File: src/rtl/ps2_kbd_pkg.sv
// Shared types and constants for the PS/2 keyboard event controller.
// Contents: FSM state enum, packed event payload, prefix/protocol byte
// constants and small byte-classification helpers.
package ps2_kbd_pkg;

  typedef enum logic [2:0] {
    IDLE,
    EXT,
    REL,
    EXT_REL,
    PAUSE
  } state_t;

  typedef struct packed {
    logic [7:0] code;
    logic       ext;
    logic       rel;
  } kbd_evt_t;

  localparam logic [7:0] PFX_EXT   = 8'hE0;
  localparam logic [7:0] PFX_REL   = 8'hF0;
  localparam logic [7:0] PFX_PAUSE = 8'hE1;
  localparam logic [7:0] BAT_OK    = 8'hAA;
  localparam logic [7:0] ACK       = 8'hFA;
  localparam logic [7:0] RESEND    = 8'hFE;
  localparam logic [7:0] ECHO      = 8'hEE;
  localparam logic [7:0] OVR0      = 8'h00;
  localparam logic [7:0] OVR1      = 8'hFF;

  // Pause sequence is E1 followed by seven further bytes.
  localparam int unsigned    SKIP_W     = 3;
  localparam logic [SKIP_W-1:0] PAUSE_SKIP = SKIP_W'(7);

  function automatic logic is_prefix(input logic [7:0] b);
    return (b == PFX_EXT) || (b == PFX_REL) || (b == PFX_PAUSE);
  endfunction

  function automatic logic is_protocol(input logic [7:0] b);
    return (b == BAT_OK) || (b == ACK) || (b == RESEND) ||
           (b == ECHO) || (b == OVR0) || (b == OVR1);
  endfunction

endpackage

File: src/rtl/ps2_kbd_evt_fifo.sv
// Synchronous FIFO of keyboard events.
// Ports: clk, rst_n (async active-low), push/din write side,
// pop/dout read side (dout is the current head), full, empty.
// A push while full is accepted only when a pop happens in the same cycle.
module ps2_kbd_evt_fifo
  import ps2_kbd_pkg::*;
#(
  parameter int unsigned DEPTH = 8
) (
  input  logic     clk,
  input  logic     rst_n,
  input  logic     push,
  input  kbd_evt_t din,
  input  logic     pop,
  output kbd_evt_t dout,
  output logic     full,
  output logic     empty
);

  localparam int unsigned AW = $clog2(DEPTH);
  localparam int unsigned PW = AW + 1;

  kbd_evt_t        mem [DEPTH];
  logic [PW-1:0]   wr_ptr;
  logic [PW-1:0]   rd_ptr;
  logic            wr_en_c;
  logic            rd_en_c;

  // Extra wrap bit distinguishes full from empty when the indices match.
  assign empty   = (wr_ptr == rd_ptr);
  assign full    = (wr_ptr[AW] != rd_ptr[AW]) && (wr_ptr[AW-1:0] == rd_ptr[AW-1:0]);
  assign wr_en_c = push && (!full || pop);
  assign rd_en_c = pop && !empty;
  assign dout    = mem[rd_ptr[AW-1:0]];

  always_ff @(posedge clk or negedge rst_n) begin
    if (!rst_n) begin
      wr_ptr <= '0;
      rd_ptr <= '0;
      for (int i = 0; i < int'(DEPTH); i++) mem[i] <= '0;
    end else begin
      if (wr_en_c) begin
        mem[wr_ptr[AW-1:0]] <= din;
        wr_ptr              <= wr_ptr + PW'(1);
      end
      if (rd_en_c) rd_ptr <= rd_ptr + PW'(1);
    end
  end

endmodule

File: src/rtl/ps2_kbd_event_ctrl.sv
// PS/2 keyboard event controller: turns the raw ps2kbd byte stream into
// whole key events {code, ext, rel}, queued for the SoC.
// Ports:
//   clk, reset_ni                  clock, async active-low reset
//   ps2_code_i/strobe_i/err_i      byte stream and error pulse from ps2kbd
//   evt_valid_o/ready_i            head-of-queue handshake
//   evt_code_o/ext_o/rel_o         head event fields
//   clear_i                        clears overflow_o and err_cnt_o
//   overflow_o                     sticky: event dropped on full queue
//   err_cnt_o                      saturating error/abort count
// Optional build macro PS2_TYPEMATIC_FILTER_EN: suppresses repeated makes
// of a key already held down (tracked per {ext, code}).
module ps2_kbd_event_ctrl
  import ps2_kbd_pkg::*;
#(
  parameter int unsigned DEPTH     = 8,
  parameter int unsigned ERR_CNT_W = 8
) (
  input  logic                 clk,
  input  logic                 reset_ni,
  input  logic [7:0]           ps2_code_i,
  input  logic                 ps2_strobe_i,
  input  logic                 ps2_err_i,
  output logic                 evt_valid_o,
  input  logic                 evt_ready_i,
  output logic [7:0]           evt_code_o,
  output logic                 evt_ext_o,
  output logic                 evt_rel_o,
  input  logic                 clear_i,
  output logic                 overflow_o,
  output logic [ERR_CNT_W-1:0] err_cnt_o
);

  state_t            state, state_nxt;
  logic [SKIP_W-1:0] skip, skip_nxt;
  logic              cand_push_c;
  logic              cand_filt_c;
  kbd_evt_t          cand_evt_c;
  logic              err_inc_c;
  logic              suppress_c;
  logic              push_c;
  logic              pop_c;
  logic              fifo_full;
  logic              fifo_empty;
  kbd_evt_t          head;

  // State and Pause skip counter.
  always_ff @(posedge clk or negedge reset_ni) begin
    if (!reset_ni) begin
      state <= IDLE;
      skip  <= '0;
    end else begin
      state <= state_nxt;
      skip  <= skip_nxt;
    end
  end

  // Sequence decode; an error pulse overrides any same-cycle byte.
  always_comb begin
    state_nxt   = state;
    skip_nxt    = skip;
    cand_push_c = 1'b0;
    cand_filt_c = 1'b0;
    cand_evt_c  = '0;
    err_inc_c   = 1'b0;
    if (ps2_err_i) begin
      state_nxt = IDLE;
      skip_nxt  = '0;
      err_inc_c = 1'b1;
    end else if (ps2_strobe_i) begin
      case (state)
        IDLE: begin
          if (ps2_code_i == PFX_EXT) begin
            state_nxt = EXT;
          end else if (ps2_code_i == PFX_REL) begin
            state_nxt = REL;
          end else if (ps2_code_i == PFX_PAUSE) begin
            state_nxt = PAUSE;
            skip_nxt  = PAUSE_SKIP;
          end else if (!is_protocol(ps2_code_i)) begin
            cand_push_c = 1'b1;
            cand_filt_c = 1'b1;
            cand_evt_c  = '{code: ps2_code_i, ext: 1'b0, rel: 1'b0};
          end
        end
        EXT: begin
          if (ps2_code_i == PFX_REL) begin
            state_nxt = EXT_REL;
          end else if (is_prefix(ps2_code_i)) begin
            state_nxt = IDLE;
            err_inc_c = 1'b1;
          end else begin
            state_nxt   = IDLE;
            cand_push_c = 1'b1;
            cand_filt_c = 1'b1;
            cand_evt_c  = '{code: ps2_code_i, ext: 1'b1, rel: 1'b0};
          end
        end
        REL, EXT_REL: begin
          state_nxt = IDLE;
          if (is_prefix(ps2_code_i)) begin
            err_inc_c = 1'b1;
          end else begin
            cand_push_c = 1'b1;
            cand_filt_c = 1'b1;
            cand_evt_c  = '{code: ps2_code_i, ext: (state == EXT_REL), rel: 1'b1};
          end
        end
        PAUSE: begin
          if (skip == SKIP_W'(1)) begin
            state_nxt   = IDLE;
            skip_nxt    = '0;
            cand_push_c = 1'b1;
            cand_evt_c  = '{code: PFX_PAUSE, ext: 1'b0, rel: 1'b0};
          end else begin
            skip_nxt = skip - SKIP_W'(1);
          end
        end
        default: begin
          state_nxt = IDLE;
          skip_nxt  = '0;
        end
      endcase
    end
  end

`ifdef PS2_TYPEMATIC_FILTER_EN
  // Held-key bitmap indexed by {ext, code}; make sets, break clears.
  logic [511:0] held;
  logic [8:0]   held_idx_c;

  assign held_idx_c = {cand_evt_c.ext, cand_evt_c.code};
  assign suppress_c = cand_filt_c && !cand_evt_c.rel && held[held_idx_c];

  always_ff @(posedge clk or negedge reset_ni) begin
    if (!reset_ni) begin
      held <= '0;
    end else if (cand_push_c && cand_filt_c) begin
      held[held_idx_c] <= !cand_evt_c.rel;
    end
  end
`else
  assign suppress_c = 1'b0;
`endif

  assign push_c = cand_push_c && !suppress_c;
  assign pop_c  = evt_valid_o && evt_ready_i;

  ps2_kbd_evt_fifo #(
    .DEPTH (DEPTH)
  ) u_fifo (
    .clk   (clk),
    .rst_n (reset_ni),
    .push  (push_c),
    .din   (cand_evt_c),
    .pop   (pop_c),
    .dout  (head),
    .full  (fifo_full),
    .empty (fifo_empty)
  );

  assign evt_valid_o = !fifo_empty;
  assign evt_code_o  = head.code;
  assign evt_ext_o   = head.ext;
  assign evt_rel_o   = head.rel;

  // Sticky overflow and saturating error count; new events beat clear.
  always_ff @(posedge clk or negedge reset_ni) begin
    if (!reset_ni) begin
      overflow_o <= 1'b0;
      err_cnt_o  <= '0;
    end else begin
      if (push_c && fifo_full && !pop_c) overflow_o <= 1'b1;
      else if (clear_i)                  overflow_o <= 1'b0;

      if (clear_i)                          err_cnt_o <= err_inc_c ? ERR_CNT_W'(1) : '0;
      else if (err_inc_c && !(&err_cnt_o))  err_cnt_o <= err_cnt_o + ERR_CNT_W'(1);
    end
  end

endmodule

File: config.mk
export PLATFORM = asap7
export DESIGN_NAME = ps2_kbd_event_ctrl
export DESIGN_NICKNAME = d
export VERILOG_FILES = /design/src/rtl/ps2_kbd_pkg.sv /design/src/rtl/ps2_kbd_evt_fifo.sv /design/src/rtl/ps2_kbd_event_ctrl.sv
export SDC_FILE = /design/constraint.sdc
export NUM_CORES = 1
export LEC_CHECK = 0
export ABC_AREA = 1
export ABC_CLOCK_PERIOD_IN_PS = 260
export CAP_MARGIN = 20
export CORE_MARGIN = 0.5
export CORE_UTILIZATION = 35
export CORNER = BC
export CTS_CLUSTER_DIAMETER = 20
export DETAILED_ROUTE_END_ITERATION = 8
export DONT_BUFFER_PORTS = 1
export PLACE_DENSITY = 0.55
export SETUP_SLACK_MARGIN = 50.0
export SYNTH_ARGS = -nofsm -noshare
export SYNTH_HDL_FRONTEND = slang
export SYNTH_SLANG_ARGS = --single-unit
File: constraint.sdc
# times in ps, capacitances in fF
create_clock -name clk -period 260 [get_ports clk]
set_input_delay 13 -clock clk [delete_from_list [all_inputs] [get_ports clk]]
set_output_delay 13 -clock clk [all_outputs]
set_load 2 [all_outputs]
==> results of run 1 <==
-- critical path, stage by stage, from the launching register on --
cell and delay (ps):
DFFASRHQNx1_ASAP7_75t_R 52, BUFx3_ASAP7_75t_R 18, XNOR2x2_ASAP7_75t_R 20, AND3x4_ASAP7_75t_R 20
AND3x4_ASAP7_75t_R 23, INVx3_ASAP7_75t_R 7, NAND2x2_ASAP7_75t_R 13, BUFx3_ASAP7_75t_R 17
BUFx6f_ASAP7_75t_R 13, BUFx12f_ASAP7_75t_R 14, OAI21x1_ASAP7_75t_R 8, NAND2x1_ASAP7_75t_R 8
-- synthesized netlist by cell type (all sizes together) --
| master | instances | area share [%] |
|---|---|---|
| NAND2 | 196 | 18 |
| INV | 124 | 5.6 |
| DFFASRHQN | 103 | 40 |
| OAI21 | 98 | 12 |
| BUF | 39 | 3.5 |
| OA21 | 38 | 4.0 |
| NOR2 | 28 | 2.6 |
| AO221 | 18 | 2.7 |
| AO21 | 13 | 1.2 |
| AOI21 | 13 | 1.6 |
| AND3 | 12 | 1.1 |
| AND2 | 11 | 0.99 |
| NOR3 | 8 | 2.0 |
| OA22 | 8 | 1.2 |
| XOR2 | 7 | 1.2 |
| XNOR2 | 6 | 0.99 |
| OR3 | 4 | 0.36 |
| AND4 | 3 | 0.31 |
| AOI22 | 2 | 0.30 |
| OA211 | 2 | 0.24 |
| OR2 | 2 | 0.18 |
| OR4 | 2 | 0.21 |
| AO22 | 1 | 0.13 |
| AOI211 | 1 | 0.18 |
| TIEHI | 1 | 0.045 |
-- power breakdown --
part	total [mW]	internal [mW]	switching [mW]
clock	0.346	0.129	0.217
sequential	0.895	0.803	0.0911
combinational	2.08	0.939	1.14
-- state kept, by name (all words and copies together), names as in the netlist --
register       cells
state              3
err_cnt_o          8
u_fifo.rd_ptr      4
u_fifo.wr_ptr      4
overflow_o         1
u_fifo.mem        80
skip               3
-- worst max path at each step --
stage,startpoint,endpoint,slack (ps),depth (start not counted)
4_1_cts,u_fifo.rd_ptr[0]$_DFFE_PN0P_,evt_code_o[1],26,8
6_report,u_fifo.rd_ptr[1]$_DFFE_PN0P_,u_fifo.mem[67]$_DFFE_PN0P_,27,11
3_5_place_dp,state[0]$_DFFE_PN0P_,u_fifo.wr_ptr[3]$_DFFE_PN0P_,12,8
3_3_place_gp,state[0]$_DFFE_PN0P_,u_fifo.wr_ptr[3]$_DFFE_PN0P_,14,8
2_1_floorplan,state[1]$_DFFE_PN0P_,u_fifo.mem[18]$_DFFE_PN0P_,23,9
5_1_grt,state[1]$_DFFE_PN0P_,u_fifo.mem[13]$_DFFE_PN0P_,19,11
-- layout make-up --
cell class                 instances  area, um^2
clock buffer                      12        1.30
clock inverter                     4       0.350
fill                            1435         150
inverter                         124        5.67
multi-input combinational        477        52.5
sequential                       103        39.0
tap                              122        3.56
tie                              103        4.51
timing repair buffer             138        16.9
-- cell families (layout without fill, tap and decap cells) --
group / Yosys count / count (layout) / synth area share (%)
flops: 103 / 103 / 40.1
buf+inv: 163 / 278 / 9.08
simple gates: 266 / 270 / 25.4
other cells: 1 / 103 / 0.0450
xor+xnor: 13 / 13 / 2.14
compound gates: 194 / 194 / 23.2
-- what timing repair did --
item,in CTS,in global routing
setup endpoints to repair,102,104
pin swaps,10,43
hold buffers,32,3
hold endpoints to repair,163,3
gates cloned,19,5
setup buffers,37,13
-- metal layers --
layer	track usage (%)	up-vias	part of all wire [%]
M1	-	2666	-
M2	22.7	4065	42
M3	18.1	300	50
M4	1.34	47	6.6
M5	1.86	0	1.7
M6	0	0	0
M7	0	-	0
==> impl_metrics.prom, run 1 <==
# TYPE chip_impl_metric gauge
chip_impl_metric{name="hold_path_depth",unit=""} 6
chip_impl_metric{name="drc",unit=""} 0
chip_impl_metric{name="io_buffers",unit=""} 0
chip_impl_metric{name="routed_wirelength",unit="mm"} 2.36
chip_impl_metric{name="clock_tree.buffer_depth",unit=""} 2
chip_impl_metric{name="timing.critical_path.arrival",unit="ps"} 271
chip_impl_metric{name="syn_area_per_cell",unit="um^2"} 0.131
chip_impl_metric{name="drt-wirelength-per-cell",unit="um"} 2.18
chip_impl_info{name="hold_path.class",value="primary input to register"} 1
chip_impl_metric{name="remaining_antenna_violation_count",unit=""} 0
chip_impl_metric{name="antenna-diode-count",unit=""} 0
chip_impl_metric{name="total_power",unit="mW"} 3.32
chip_impl_metric{name="groute.usage.overall",unit="%"} 9.00
chip_impl_info{name="worstSetupEndpointType",value="register"} 1
chip_impl_metric{name="fin_worst_skew",unit="ps"} 5.58
chip_impl_metric{name="standby_leakage_power",unit="nW"} 69.6
chip_impl_metric{name="dpl.hpwl",unit="mm"} 1.42
chip_impl_info{name="unrepaired_setup_endpoints_after_global_routing",value="yes"} 1
chip_impl_metric{name="finalMaxSlewViolations",unit=""} 0
chip_impl_metric{name="grt_remaining_overflow",unit=""} 0
chip_impl_metric{name="cp.required",unit="ps"} 297
chip_impl_metric{name="nNetsFinal",unit=""} 970
chip_impl_metric{name="start_util",unit="%"} 35.5
chip_impl_metric{name="ys_ff_latch",unit=""} 103
chip_impl_metric{name="drt_first_pass_iters",unit=""} 4
chip_impl_metric{name="cts.clk_slew.worst_paths",unit="ps"} 26
chip_impl_info{name="timing.critical_path.from_type",value="register"} 1
chip_impl_metric{name="synth_cell_type_count",unit=""} 34
chip_impl_info{name="cts_tree",value="built"} 1
chip_impl_metric{name="worstPathMaxFanout",unit=""} 8
chip_impl_metric{name="detailed_place.area",unit="um^2"} 106
chip_impl_metric{name="finalCritPeriodShare",unit="%"} 89.7
chip_impl_metric{name="drt-initial-drc-count",unit=""} 118
chip_impl_metric{name="final_util",unit="%"} 45.2
chip_impl_info{name="launching_point_of_the_worst_reg2reg_path",value="u_fifo.rd_ptr[1]$_DFFE_PN0P_"} 1
chip_impl_metric{name="fin_area",unit="um^2"} 124
chip_impl_metric{name="cap_viol_max_count",unit=""} 0
chip_impl_metric{name="max_slew.worst_pin.slew",unit="ps"} 145
chip_impl_metric{name="tns",unit="ps"} 0
chip_impl_metric{name="final-instance-count-excl-fill",unit=""} 1083
chip_impl_metric{name="r2r_cells",unit=""} 11
chip_impl_metric{name="setup_ws",unit="ps"} 26.7
chip_impl_metric{name="cts_sinks",unit=""} 103
chip_impl_metric{name="insertion_delay",unit="ps"} 53
chip_impl_metric{name="synthesis_to_layout_area_growth",unit="%"} 27.3
chip_impl_metric{name="dpl.cell_count",unit=""} 958
chip_impl_info{name="holdPathEnd",value="err_cnt_o[4]$_DFFE_PN0P_"} 1
chip_impl_metric{name="design.core.area",unit="um^2"} 274
chip_impl_info{name="outcome",value="finished, final reports clean"} 1
chip_impl_metric{name="route.m3.wl",unit="mm"} 1.18
chip_impl_metric{name="row_count",unit=""} 61
chip_impl_info{name="mostFrequentLayoutCells",value="NAND2x1_ASAP7_75t_R (177), INVx1_ASAP7_75t_R (113), DFFASRHQNx1_ASAP7_75t_R (103), TIEHIx1_ASAP7_75t_R (103), OAI21x1_ASAP7_75t_R (98)"} 1
chip_impl_metric{name="powerDensity",unit="mW/mm^2"} 26800
chip_impl_info{name="cts_root_buf",value="BUFx4_ASAP7_75t_R"} 1
chip_impl_metric{name="max-vdd-ir-drop",unit="V"} 0.00752
chip_impl_metric{name="largest_net_degree_at_the_start_of_global_routing",unit=""} 86
chip_impl_metric{name="htree_num_levels",unit=""} 3
chip_impl_metric{name="cts_buffer_count",unit=""} 9
chip_impl_metric{name="die_h",unit="um"} 17.7
chip_impl_metric{name="wire_length_of_the_first_global_routing_pass",unit="mm"} 3.47
chip_impl_metric{name="synth_area",unit="um^2"} 97.3
chip_impl_metric{name="synthesis.yosys.warnings",unit=""} 1
chip_impl_info{name="path_class",value="register to register"} 1
chip_impl_metric{name="reg2reg_slack",unit="ps"} 27
chip_impl_metric{name="synth_cells",unit=""} 740
chip_impl_metric{name="route.vias.total",unit=""} 7078
chip_impl_metric{name="preCtsSetupSlack",unit="ps"} 11.5
chip_impl_metric{name="grt_pass1_vias",unit=""} 6029
chip_impl_info{name="final_common_cell",value="NAND2x1_ASAP7_75t_R"} 1
chip_impl_info{name="worstHoldStart",value="clear_i"} 1
chip_impl_metric{name="seq_area_frac_synth",unit="%"} 40.1
chip_impl_metric{name="finalSetupViolCount",unit=""} 0
chip_impl_metric{name="wirelength_m2",unit="um"} 988
chip_impl_metric{name="drive_gt1_share",unit="%"} 29.3
chip_impl_metric{name="maxSlewHeadroom",unit="%"} 54.6
chip_impl_metric{name="routabilityCongestion",unit=""} 0.536
chip_impl_info{name="regToRegEndpoint",value="u_fifo.mem[67]$_DFFE_PN0P_"} 1
chip_impl_metric{name="floorplan.io_pins",unit=""} 34
chip_impl_metric{name="die_w",unit="um"} 17.7
chip_impl_metric{name="vias_per_cell",unit=""} 6.54
chip_impl_metric{name="hold_violations",unit=""} 0
chip_impl_metric{name="die-area",unit="um^2"} 312
chip_impl_metric{name="max_clock_freq",unit="MHz"} 4290
chip_impl_metric{name="worst_hold_slack",unit="ps"} 1.79
chip_impl_metric{name="period_needed",unit="ps"} 233
chip_impl_metric{name="wl_m4",unit="um"} 155
Power figures use the tool's default switching activity.
==> run 2, diff against run 1 <==
--- a/config.mk
+++ b/config.mk
@@ -6,8 +6,9 @@
 export NUM_CORES = 1
 export LEC_CHECK = 0
 export ABC_AREA = 1
-export ABC_CLOCK_PERIOD_IN_PS = 260
-export CAP_MARGIN = 20
+export ABC_CLOCK_PERIOD_IN_PS = 270
+export CAP_MARGIN = 40
+export CORE_ASPECT_RATIO = 1.1
 export CORE_MARGIN = 0.5
 export CORE_UTILIZATION = 35
 export CORNER = BC
==> constraint.sdc (replaced) <==
# times in ps, capacitances in fF
create_clock -name clk -period 270 [get_ports clk]
set_input_delay 13.5 -clock clk [delete_from_list [all_inputs] [get_ports clk]]
set_output_delay 13.5 -clock clk [all_outputs]
set_load 2 [all_outputs]
==> run 2 against run 1 <==
Net effect:
- routed wire length is 2.7% higher
- die area hardly changed
- non-clock buffer count is 9 lower
- final cell count hardly changed
- total power is 3.7% lower
- core utilization hardly changed
- global-route usage is 0.37 points higher
- sequential power is 3.4% lower
- maximum frequency is 2.6% lower
- worst hold slack better by 0.50 ps
- critical endpoint is now u_fifo.mem[11]$_DFFE_PN0P_
==> impl_metrics.prom, run 2 (synthesis gave the netlist of run 1 again) <==
# TYPE chip_impl_metric gauge
chip_impl_metric{name="clock_tree.buffer_depth",unit=""} 2
chip_impl_metric{name="power.net_switching",unit="mW"} 1.42
chip_impl_metric{name="cap_viol_max_count",unit=""} 0
chip_impl_metric{name="routed_wirelength",unit="mm"} 2.42
chip_impl_metric{name="floorplan.io_pins",unit=""} 34
chip_impl_metric{name="cts.clk_slew.worst_paths",unit="ps"} 25
chip_impl_metric{name="worstPathMaxFanout",unit=""} 8
chip_impl_metric{name="htree_num_levels",unit=""} 3
chip_impl_info{name="worstHoldStart",value="ps2_strobe_i"} 1
chip_impl_metric{name="worst_hold_slack",unit="ps"} 2.29
chip_impl_metric{name="standby_leakage_power",unit="nW"} 67.7
chip_impl_metric{name="nNetsFinal",unit=""} 965
chip_impl_info{name="layout_top_registers",value="u_fifo.mem: 80 flops, err_cnt_o: 8 flops"} 1
chip_impl_metric{name="max-vdd-ir-drop",unit="V"} 0.00687
chip_impl_metric{name="timing.critical_path.arrival",unit="ps"} 279
chip_impl_metric{name="io_buffers",unit=""} 0
chip_impl_metric{name="dpl.hpwl",unit="mm"} 1.42
chip_impl_metric{name="max_clock_freq",unit="MHz"} 4170
chip_impl_metric{name="insertion_delay",unit="ps"} 53
chip_impl_metric{name="seqPwrFrac",unit="%"} 27.0
chip_impl_metric{name="hold_violations",unit=""} 0
chip_impl_metric{name="reg2reg_slack",unit="ps"} 30
chip_impl_info{name="launching_point_of_the_worst_reg2reg_path",value="u_fifo.rd_ptr[0]$_DFFE_PN0P_"} 1
chip_impl_metric{name="fin_worst_skew",unit="ps"} 5.21
chip_impl_metric{name="die_h",unit="um"} 18.5
chip_impl_metric{name="cts_sinks",unit=""} 103
chip_impl_metric{name="drt-initial-drc-count",unit=""} 148
chip_impl_metric{name="die_w",unit="um"} 16.9
chip_impl_metric{name="cp.required",unit="ps"} 309
chip_impl_metric{name="max_slew.worst_pin.slew",unit="ps"} 111
chip_impl_info{name="cts_tree",value="built"} 1
chip_impl_metric{name="detailed_place.area",unit="um^2"} 105
chip_impl_info{name="worstSetupEndpointType",value="register"} 1
chip_impl_metric{name="setup_ws",unit="ps"} 30.4
chip_impl_metric{name="preCtsSetupSlack",unit="ps"} 22.0
chip_impl_metric{name="power.switching_fraction",unit="%"} 44.4
chip_impl_info{name="unrepaired_setup_endpoints_after_global_routing",value="yes"} 1
chip_impl_metric{name="comb_power_share",unit="%"} 62.4
chip_impl_metric{name="groute.usage.overall",unit="%"} 9.36
chip_impl_info{name="regToRegEndpoint",value="u_fifo.mem[11]$_DFFE_PN0P_"} 1
chip_impl_info{name="largest-register",value="u_fifo.mem"} 1
chip_impl_metric{name="vias_per_cell",unit=""} 6.60
chip_impl_metric{name="largest_net_degree_at_the_start_of_global_routing",unit=""} 77
chip_impl_metric{name="finalSetupViolCount",unit=""} 0
chip_impl_metric{name="finalMaxSlewViolations",unit=""} 0
chip_impl_info{name="outcome",value="finished, final reports clean"} 1
chip_impl_metric{name="synthesis_to_layout_area_growth",unit="%"} 27.2
chip_impl_metric{name="dpl.cell_count",unit=""} 958
chip_impl_metric{name="final-instance-count-excl-fill",unit=""} 1084
chip_impl_info{name="hold_path.class",value="primary input to register"} 1
chip_impl_metric{name="grt_pass1_vias",unit=""} 6210
chip_impl_metric{name="remaining_antenna_violation_count",unit=""} 0
chip_impl_metric{name="fin_area",unit="um^2"} 124
chip_impl_metric{name="powerDensity",unit="mW/mm^2"} 25900
chip_impl_metric{name="start_util",unit="%"} 35.6
chip_impl_metric{name="drc",unit=""} 0
chip_impl_info{name="path_class",value="register to register"} 1
chip_impl_metric{name="hold_path_depth",unit=""} 4
chip_impl_metric{name="die-area",unit="um^2"} 312
chip_impl_metric{name="p_int",unit="mW"} 1.78
chip_impl_metric{name="drt-wirelength-per-cell",unit="um"} 2.23
chip_impl_info{name="timing.critical_path.from_type",value="register"} 1
chip_impl_metric{name="grt_remaining_overflow",unit=""} 0
chip_impl_metric{name="drt_first_pass_iters",unit=""} 4
chip_impl_metric{name="wire_length_of_the_first_global_routing_pass",unit="mm"} 3.55
chip_impl_metric{name="power_frac_clock",unit="%"} 10.6
chip_impl_metric{name="route.vias.total",unit=""} 7158
chip_impl_metric{name="fillers",unit=""} 1428
chip_impl_metric{name="tns",unit="ps"} 0
chip_impl_metric{name="antenna-diode-count",unit=""} 0
chip_impl_info{name="mostFrequentLayoutCells",value="NAND2x1_ASAP7_75t_R (187), INVx1_ASAP7_75t_R (116), DFFASRHQNx1_ASAP7_75t_R (103), TIEHIx1_ASAP7_75t_R (103), OAI21x1_ASAP7_75t_R (98)"} 1
chip_impl_info{name="cts_root_buf",value="BUFx4_ASAP7_75t_R"} 1
chip_impl_metric{name="period_needed",unit="ps"} 240
chip_impl_metric{name="row_count",unit=""} 64
chip_impl_info{name="final_common_cell",value="NAND2x1_ASAP7_75t_R"} 1
chip_impl_metric{name="r2r_cells",unit=""} 10
chip_impl_info{name="holdPathEnd",value="skip[1]$_DFFE_PN0P_"} 1
chip_impl_metric{name="largest_register_ffs",unit=""} 80
chip_impl_metric{name="drive_gt1_share",unit="%"} 27.4
chip_impl_metric{name="cts_buffer_count",unit=""} 9
chip_impl_metric{name="routabilityCongestion",unit=""} 0.533
chip_impl_metric{name="design.core.area",unit="um^2"} 273
chip_impl_metric{name="maxSlewHeadroom",unit="%"} 65.5
chip_impl_metric{name="finalCritPeriodShare",unit="%"} 88.8
-- run 2: cell count changes in the layout (fill, tap and decap cells not counted), moves of 3 or more --
cell,delta
NOR3x2_ASAP7_75t_R,+5
INVx2_ASAP7_75t_R,-3
BUFx3_ASAP7_75t_R,-8
BUFx4_ASAP7_75t_R,+3
BUFx2_ASAP7_75t_R,-4
INVx1_ASAP7_75t_R,+3
AND3x1_ASAP7_75t_R,+4
NAND2x2_ASAP7_75t_R,-10
BUFx12f_ASAP7_75t_R,-4
NAND2x1_ASAP7_75t_R,+10
-- run 2: routing by layer --
layer / up-vias / global-route usage, % / routed length (um)
M7: - / 0 / 0
M6: 0 / 0 / 0
M5: 0 / 1.62 / 40
M4: 44 / 2.03 / 218
M3: 377 / 18.9 / 1240
M2: 4079 / 23.0 / 919
M1: 2658 / - / -
-- run 2: worst max path at each step --
stage                                 startpoint                         end  slack (ps)
finish              u_fifo.rd_ptr[0]$_DFFE_PN0P_  u_fifo.mem[11]$_DFFE_PN0P_          30
global placement            state[0]$_DFFE_PN0P_  u_fifo.mem[17]$_DFFE_PN0P_          24
floorplan                   state[1]$_DFFE_PN0P_  u_fifo.mem[18]$_DFFE_PN0P_          33
detailed placement          state[0]$_DFFE_PN0P_  u_fifo.mem[17]$_DFFE_PN0P_          22
global route        u_fifo.rd_ptr[0]$_DFFE_PN0P_               evt_code_o[1]          25
CTS                 u_fifo.rd_ptr[0]$_DFFE_PN0P_               evt_code_o[1]          35
-- run 2: final cells by class --
class                   count  area (um^2)  share of cell area [%]
multi-input cells         481         52.9                    42.7
flip-flops and latches    103         39.0                    31.6
repair buffers            129         15.8                    12.8
inverters                 124         5.63                    4.55
tie cells                 103         4.51                    3.64
well taps                 128         3.73                    3.02
clock buffers              11         1.22                   0.990
clock inverters             5        0.875                   0.707
-- run 2: power by group through the flow --
stage / clock network [mW] / registers, mW / logic (mW)
after floorplan: 0 / 0.885 / 1.32
after global placement: 0 / 0.884 / 1.50
after detailed placement: 0 / 0.885 / 1.50
after CTS: 0.343 / 0.865 / 1.86
after global routing: 0.360 / 0.875 / 2.08
final: 0.339 / 0.865 / 2.00
-- run 2: repair_timing --
item	in CTS	in global routing
pin swaps	11	40
gates cloned	18	8
setup buffers	34	17
setup endpoints to repair	99	97
endpoints found under the hold margin	139	4
hold buffers	30	3
-- run 2: metrics by stage --
stage / total power [mW] / util (%)
floorplan: 2.20 / -
global placement: 2.38 / 38.4
detailed placement: 2.39 / 38.4
CTS: 3.07 / 43.3
global route: 3.31 / 45.2
finish: 3.20 / 45.2
-- run 2: critical path: stages, from the launching register on --
cell and delay [ps]:
DFFASRHQNx1_ASAP7_75t_R 52, BUFx3_ASAP7_75t_R 18, XNOR2x2_ASAP7_75t_R 19, AND3x1_ASAP7_75t_R 21, AND3x4_ASAP7_75t_R 24, INVx3_ASAP7_75t_R 6
NAND2x2_ASAP7_75t_R 20, BUFx6f_ASAP7_75t_R 23, BUFx12f_ASAP7_75t_R 18, OAI21x1_ASAP7_75t_R 8, NAND2x1_ASAP7_75t_R 9
==> run 3, diff against run 2 <==
--- a/config.mk
+++ b/config.mk
@@ -12,6 +12,7 @@
 export CORE_MARGIN = 0.5
 export CORE_UTILIZATION = 35
 export CORNER = BC
+export CTS_BUF_LIST = BUFx4_ASAP7_75t_R BUFx8_ASAP7_75t_R
 export CTS_CLUSTER_DIAMETER = 20
 export DETAILED_ROUTE_END_ITERATION = 8
 export DONT_BUFFER_PORTS = 1
==> run 3 against run 2 <==
Net effect:
- worst hold slack worse by 0.072 ps
- sequential share of layout area is 0.11 points higher
- maximum frequency rose by 1.2%
- global-route usage rose by 0.15 points
- critical endpoint is now evt_code_o[1]
- flip-flop and latch count is the same
- non-clock buffer count grew 1
- routed wire length down 1.3%
- via count up 0.63%
- highest routed layer unchanged
- clock-buffer cell count decreased by 1
- critical path depth down 3
==> impl_metrics.prom, run 3 (synthesis gave the netlist of run 1 again) <==
# TYPE chip_impl_metric gauge
chip_impl_metric{name="worst_path_largest_cell_delay",unit="ps"} 52
chip_impl_metric{name="period_needed",unit="ps"} 237
chip_impl_info{name="launching_point_of_the_worst_reg2reg_path",value="u_fifo.rd_ptr[1]$_DFFE_PN0P_"} 1
chip_impl_info{name="final_common_cell",value="NAND2x1_ASAP7_75t_R"} 1
chip_impl_info{name="worstSetupEndpointType",value="output pin"} 1
chip_impl_info{name="layout_top_registers",value="u_fifo.mem: 80 flops, err_cnt_o: 8 flops"} 1
chip_impl_metric{name="drt_first_pass_iters",unit=""} 4
chip_impl_metric{name="route.vias.total",unit=""} 7203
chip_impl_metric{name="htree_num_levels",unit=""} 3
chip_impl_metric{name="antenna-diode-count",unit=""} 0
chip_impl_metric{name="row_count",unit=""} 64
chip_impl_metric{name="design.core.area",unit="um^2"} 273
chip_impl_metric{name="cap_viol_max_count",unit=""} 0
chip_impl_metric{name="hold_violations",unit=""} 0
chip_impl_metric{name="insertion_delay",unit="ps"} 53
chip_impl_metric{name="grt_pass1_vias",unit=""} 6300
chip_impl_metric{name="max-vdd-ir-drop",unit="V"} 0.00700
chip_impl_metric{name="cts_sinks",unit=""} 103
chip_impl_metric{name="fin_worst_skew",unit="ps"} 5.06
chip_impl_info{name="cts_tree",value="built"} 1
chip_impl_info{name="worstHoldStart",value="ps2_code_i[3]"} 1
chip_impl_info{name="hold_path.class",value="primary input to register"} 1
chip_impl_metric{name="worst_hold_slack",unit="ps"} 2.22
chip_impl_metric{name="largest_net_degree_at_the_start_of_global_routing",unit=""} 77
chip_impl_metric{name="wire_length_of_the_first_global_routing_pass",unit="mm"} 3.61
chip_impl_metric{name="floorplan.io_pins",unit=""} 34
chip_impl_metric{name="setup_ws",unit="ps"} 33.1
chip_impl_metric{name="finalCritPeriodShare",unit="%"} 87.7
chip_impl_metric{name="drt-wirelength-per-cell",unit="um"} 2.20
chip_impl_metric{name="max_slew.worst_pin.slew",unit="ps"} 114
chip_impl_info{name="worst_setup_path_startpoint",value="u_fifo.rd_ptr[0]$_DFFE_PN0P_"} 1
chip_impl_metric{name="synthesis_to_layout_area_growth",unit="%"} 26.7
chip_impl_metric{name="largest_register_ffs",unit=""} 80
chip_impl_metric{name="die_w",unit="um"} 16.9
chip_impl_info{name="crit_slowest_cell",value="DFFASRHQNx1_ASAP7_75t_R"} 1
chip_impl_metric{name="tns",unit="ps"} 0
chip_impl_info{name="timing.critical_path.from_type",value="register"} 1
chip_impl_info{name="mostFrequentLayoutCells",value="NAND2x1_ASAP7_75t_R (191), INVx1_ASAP7_75t_R (115), DFFASRHQNx1_ASAP7_75t_R (103), TIEHIx1_ASAP7_75t_R (103), OAI21x1_ASAP7_75t_R (98)"} 1
chip_impl_metric{name="final-instance-count-excl-fill",unit=""} 1085
chip_impl_metric{name="start_util",unit="%"} 35.6
chip_impl_metric{name="timing.critical_path.arrival",unit="ps"} 223
chip_impl_metric{name="clock_tree.buffer_depth",unit=""} 2
chip_impl_metric{name="remaining_antenna_violation_count",unit=""} 0
chip_impl_metric{name="dpl.hpwl",unit="mm"} 1.42
chip_impl_metric{name="routabilityCongestion",unit=""} 0.533
chip_impl_metric{name="hold_path_depth",unit=""} 3
chip_impl_info{name="cts_root_buf",value="BUFx4_ASAP7_75t_R"} 1
chip_impl_info{name="largest-register",value="u_fifo.mem"} 1
chip_impl_metric{name="standby_leakage_power",unit="nW"} 67.5
chip_impl_metric{name="multiInputGateArea",unit="um^2"} 52.5
chip_impl_metric{name="nNetsFinal",unit=""} 966
chip_impl_metric{name="grt_remaining_overflow",unit=""} 0
chip_impl_metric{name="io_buffers",unit=""} 0
chip_impl_metric{name="worstPathMaxFanout",unit=""} 7
chip_impl_metric{name="routed_wirelength",unit="mm"} 2.39
chip_impl_metric{name="powerDensity",unit="mW/mm^2"} 25700
chip_impl_metric{name="drc",unit=""} 0
chip_impl_metric{name="cts_buffer_count",unit=""} 9
chip_impl_metric{name="die-area",unit="um^2"} 312
chip_impl_metric{name="r2r_cells",unit=""} 11
chip_impl_metric{name="cp.required",unit="ps"} 257
chip_impl_metric{name="drive_gt1_share",unit="%"} 27.0
chip_impl_metric{name="drt-initial-drc-count",unit=""} 124
chip_impl_metric{name="vias_per_cell",unit=""} 6.64
chip_impl_info{name="outcome",value="finished, final reports clean"} 1
chip_impl_metric{name="cts.clk_slew.worst_paths",unit="ps"} 25
chip_impl_metric{name="max_clock_freq",unit="MHz"} 4220
chip_impl_info{name="unrepaired_setup_endpoints_after_global_routing",value="yes"} 1
chip_impl_info{name="path_class",value="register to output pin"} 1
chip_impl_metric{name="groute.usage.overall",unit="%"} 9.52
chip_impl_metric{name="finalSetupViolCount",unit=""} 0
chip_impl_metric{name="dpl.cell_count",unit=""} 958
chip_impl_info{name="crit_chain",value="BUFx6f -> INVx6 -> BUFx12f -> OA21x2 -> OA21x2 -> AO221x1 -> AO21x2"} 1
chip_impl_info{name="cpMostUsedCell",value="OA21x2_ASAP7_75t_R"} 1
chip_impl_metric{name="register_area",unit="um^2"} 39.0
chip_impl_metric{name="finalMaxSlewViolations",unit=""} 0
chip_impl_metric{name="die_h",unit="um"} 18.5
chip_impl_metric{name="fillers",unit=""} 1422
chip_impl_metric{name="maxSlewHeadroom",unit="%"} 64.4
chip_impl_metric{name="preCtsSetupSlack",unit="ps"} 22.0
-- run 3: through the flow --
step	power (mW)	cell area, um^2	utilization, %
2_1_floorplan	2.20	102	-
3_3_place_gp	2.38	105	38.4
3_5_place_dp	2.39	105	38.4
4_1_cts	3.11	121	44.1
5_1_grt	3.29	123	45.1
6_report	3.17	123	45.1
-- run 3: final cells by class --
cell class | instances | share of cell area [%]
tie | 103 | 3.65
inverter | 124 | 4.59
multi-input combinational | 481 | 42.5
tap | 128 | 3.03
sequential | 103 | 31.7
timing repair buffer | 130 | 12.9
clock buffer | 10 | 0.828
clock inverter | 6 | 0.757
-- run 3: path summary, 6_finish.rpt --
path,endpoint,slack [ps]
setup / recovery,evt_code_o[1],33
hold / removal,u_fifo.mem[35]$_DFFE_PN0P_,2
setup reg to reg,u_fifo.mem[2]$_DFFE_PN0P_,35
hold reg to reg,err_cnt_o[6]$_DFFE_PN0P_,42
max in group asynchronous,u_fifo.mem[72]$_DFFE_PN0P_,200
min in group asynchronous,u_fifo.mem[74]$_DFFE_PN0P_,6
-- run 3: per-layer routing --
metal	global-route usage (%)	vias to the layer above	routed length (um)	share of wire, %
M4	1.89	37	215	9.0
M2	23.5	4108	924	39
M6	0	0	0	0
M7	0	-	0	0
M1	-	2662	-	-
M5	1.59	0	32	1.3
M3	19.3	396	1220	51
-- run 3: where the power goes --
group	switching (mW)	leakage, nW	internal [mW]
Sequential	0.0909	10.9	0.774
Clock	0.215	1.14	0.104
Combinational	1.11	55.5	0.881
Total	1.41	67.5	1.76
-- run 3: timing repair --
| item | 4_1_cts | 5_1_grt |
|---|---|---|
| setup endpoints to repair | 99 | 96 |
| pin swaps | 9 | 10 |
| gates cloned | 23 | 2 |
| hold endpoints to repair | 139 | 2 |
| setup buffers | 42 | 12 |
| hold buffers | 30 | 2 |
-- run 3: critical path, delay by kind of cell, from the launching register on --
family,cells,cell delay [ps]
DFF,1,52
AOI/OAI and AO/OA,4,73
buffers and inverters,3,41
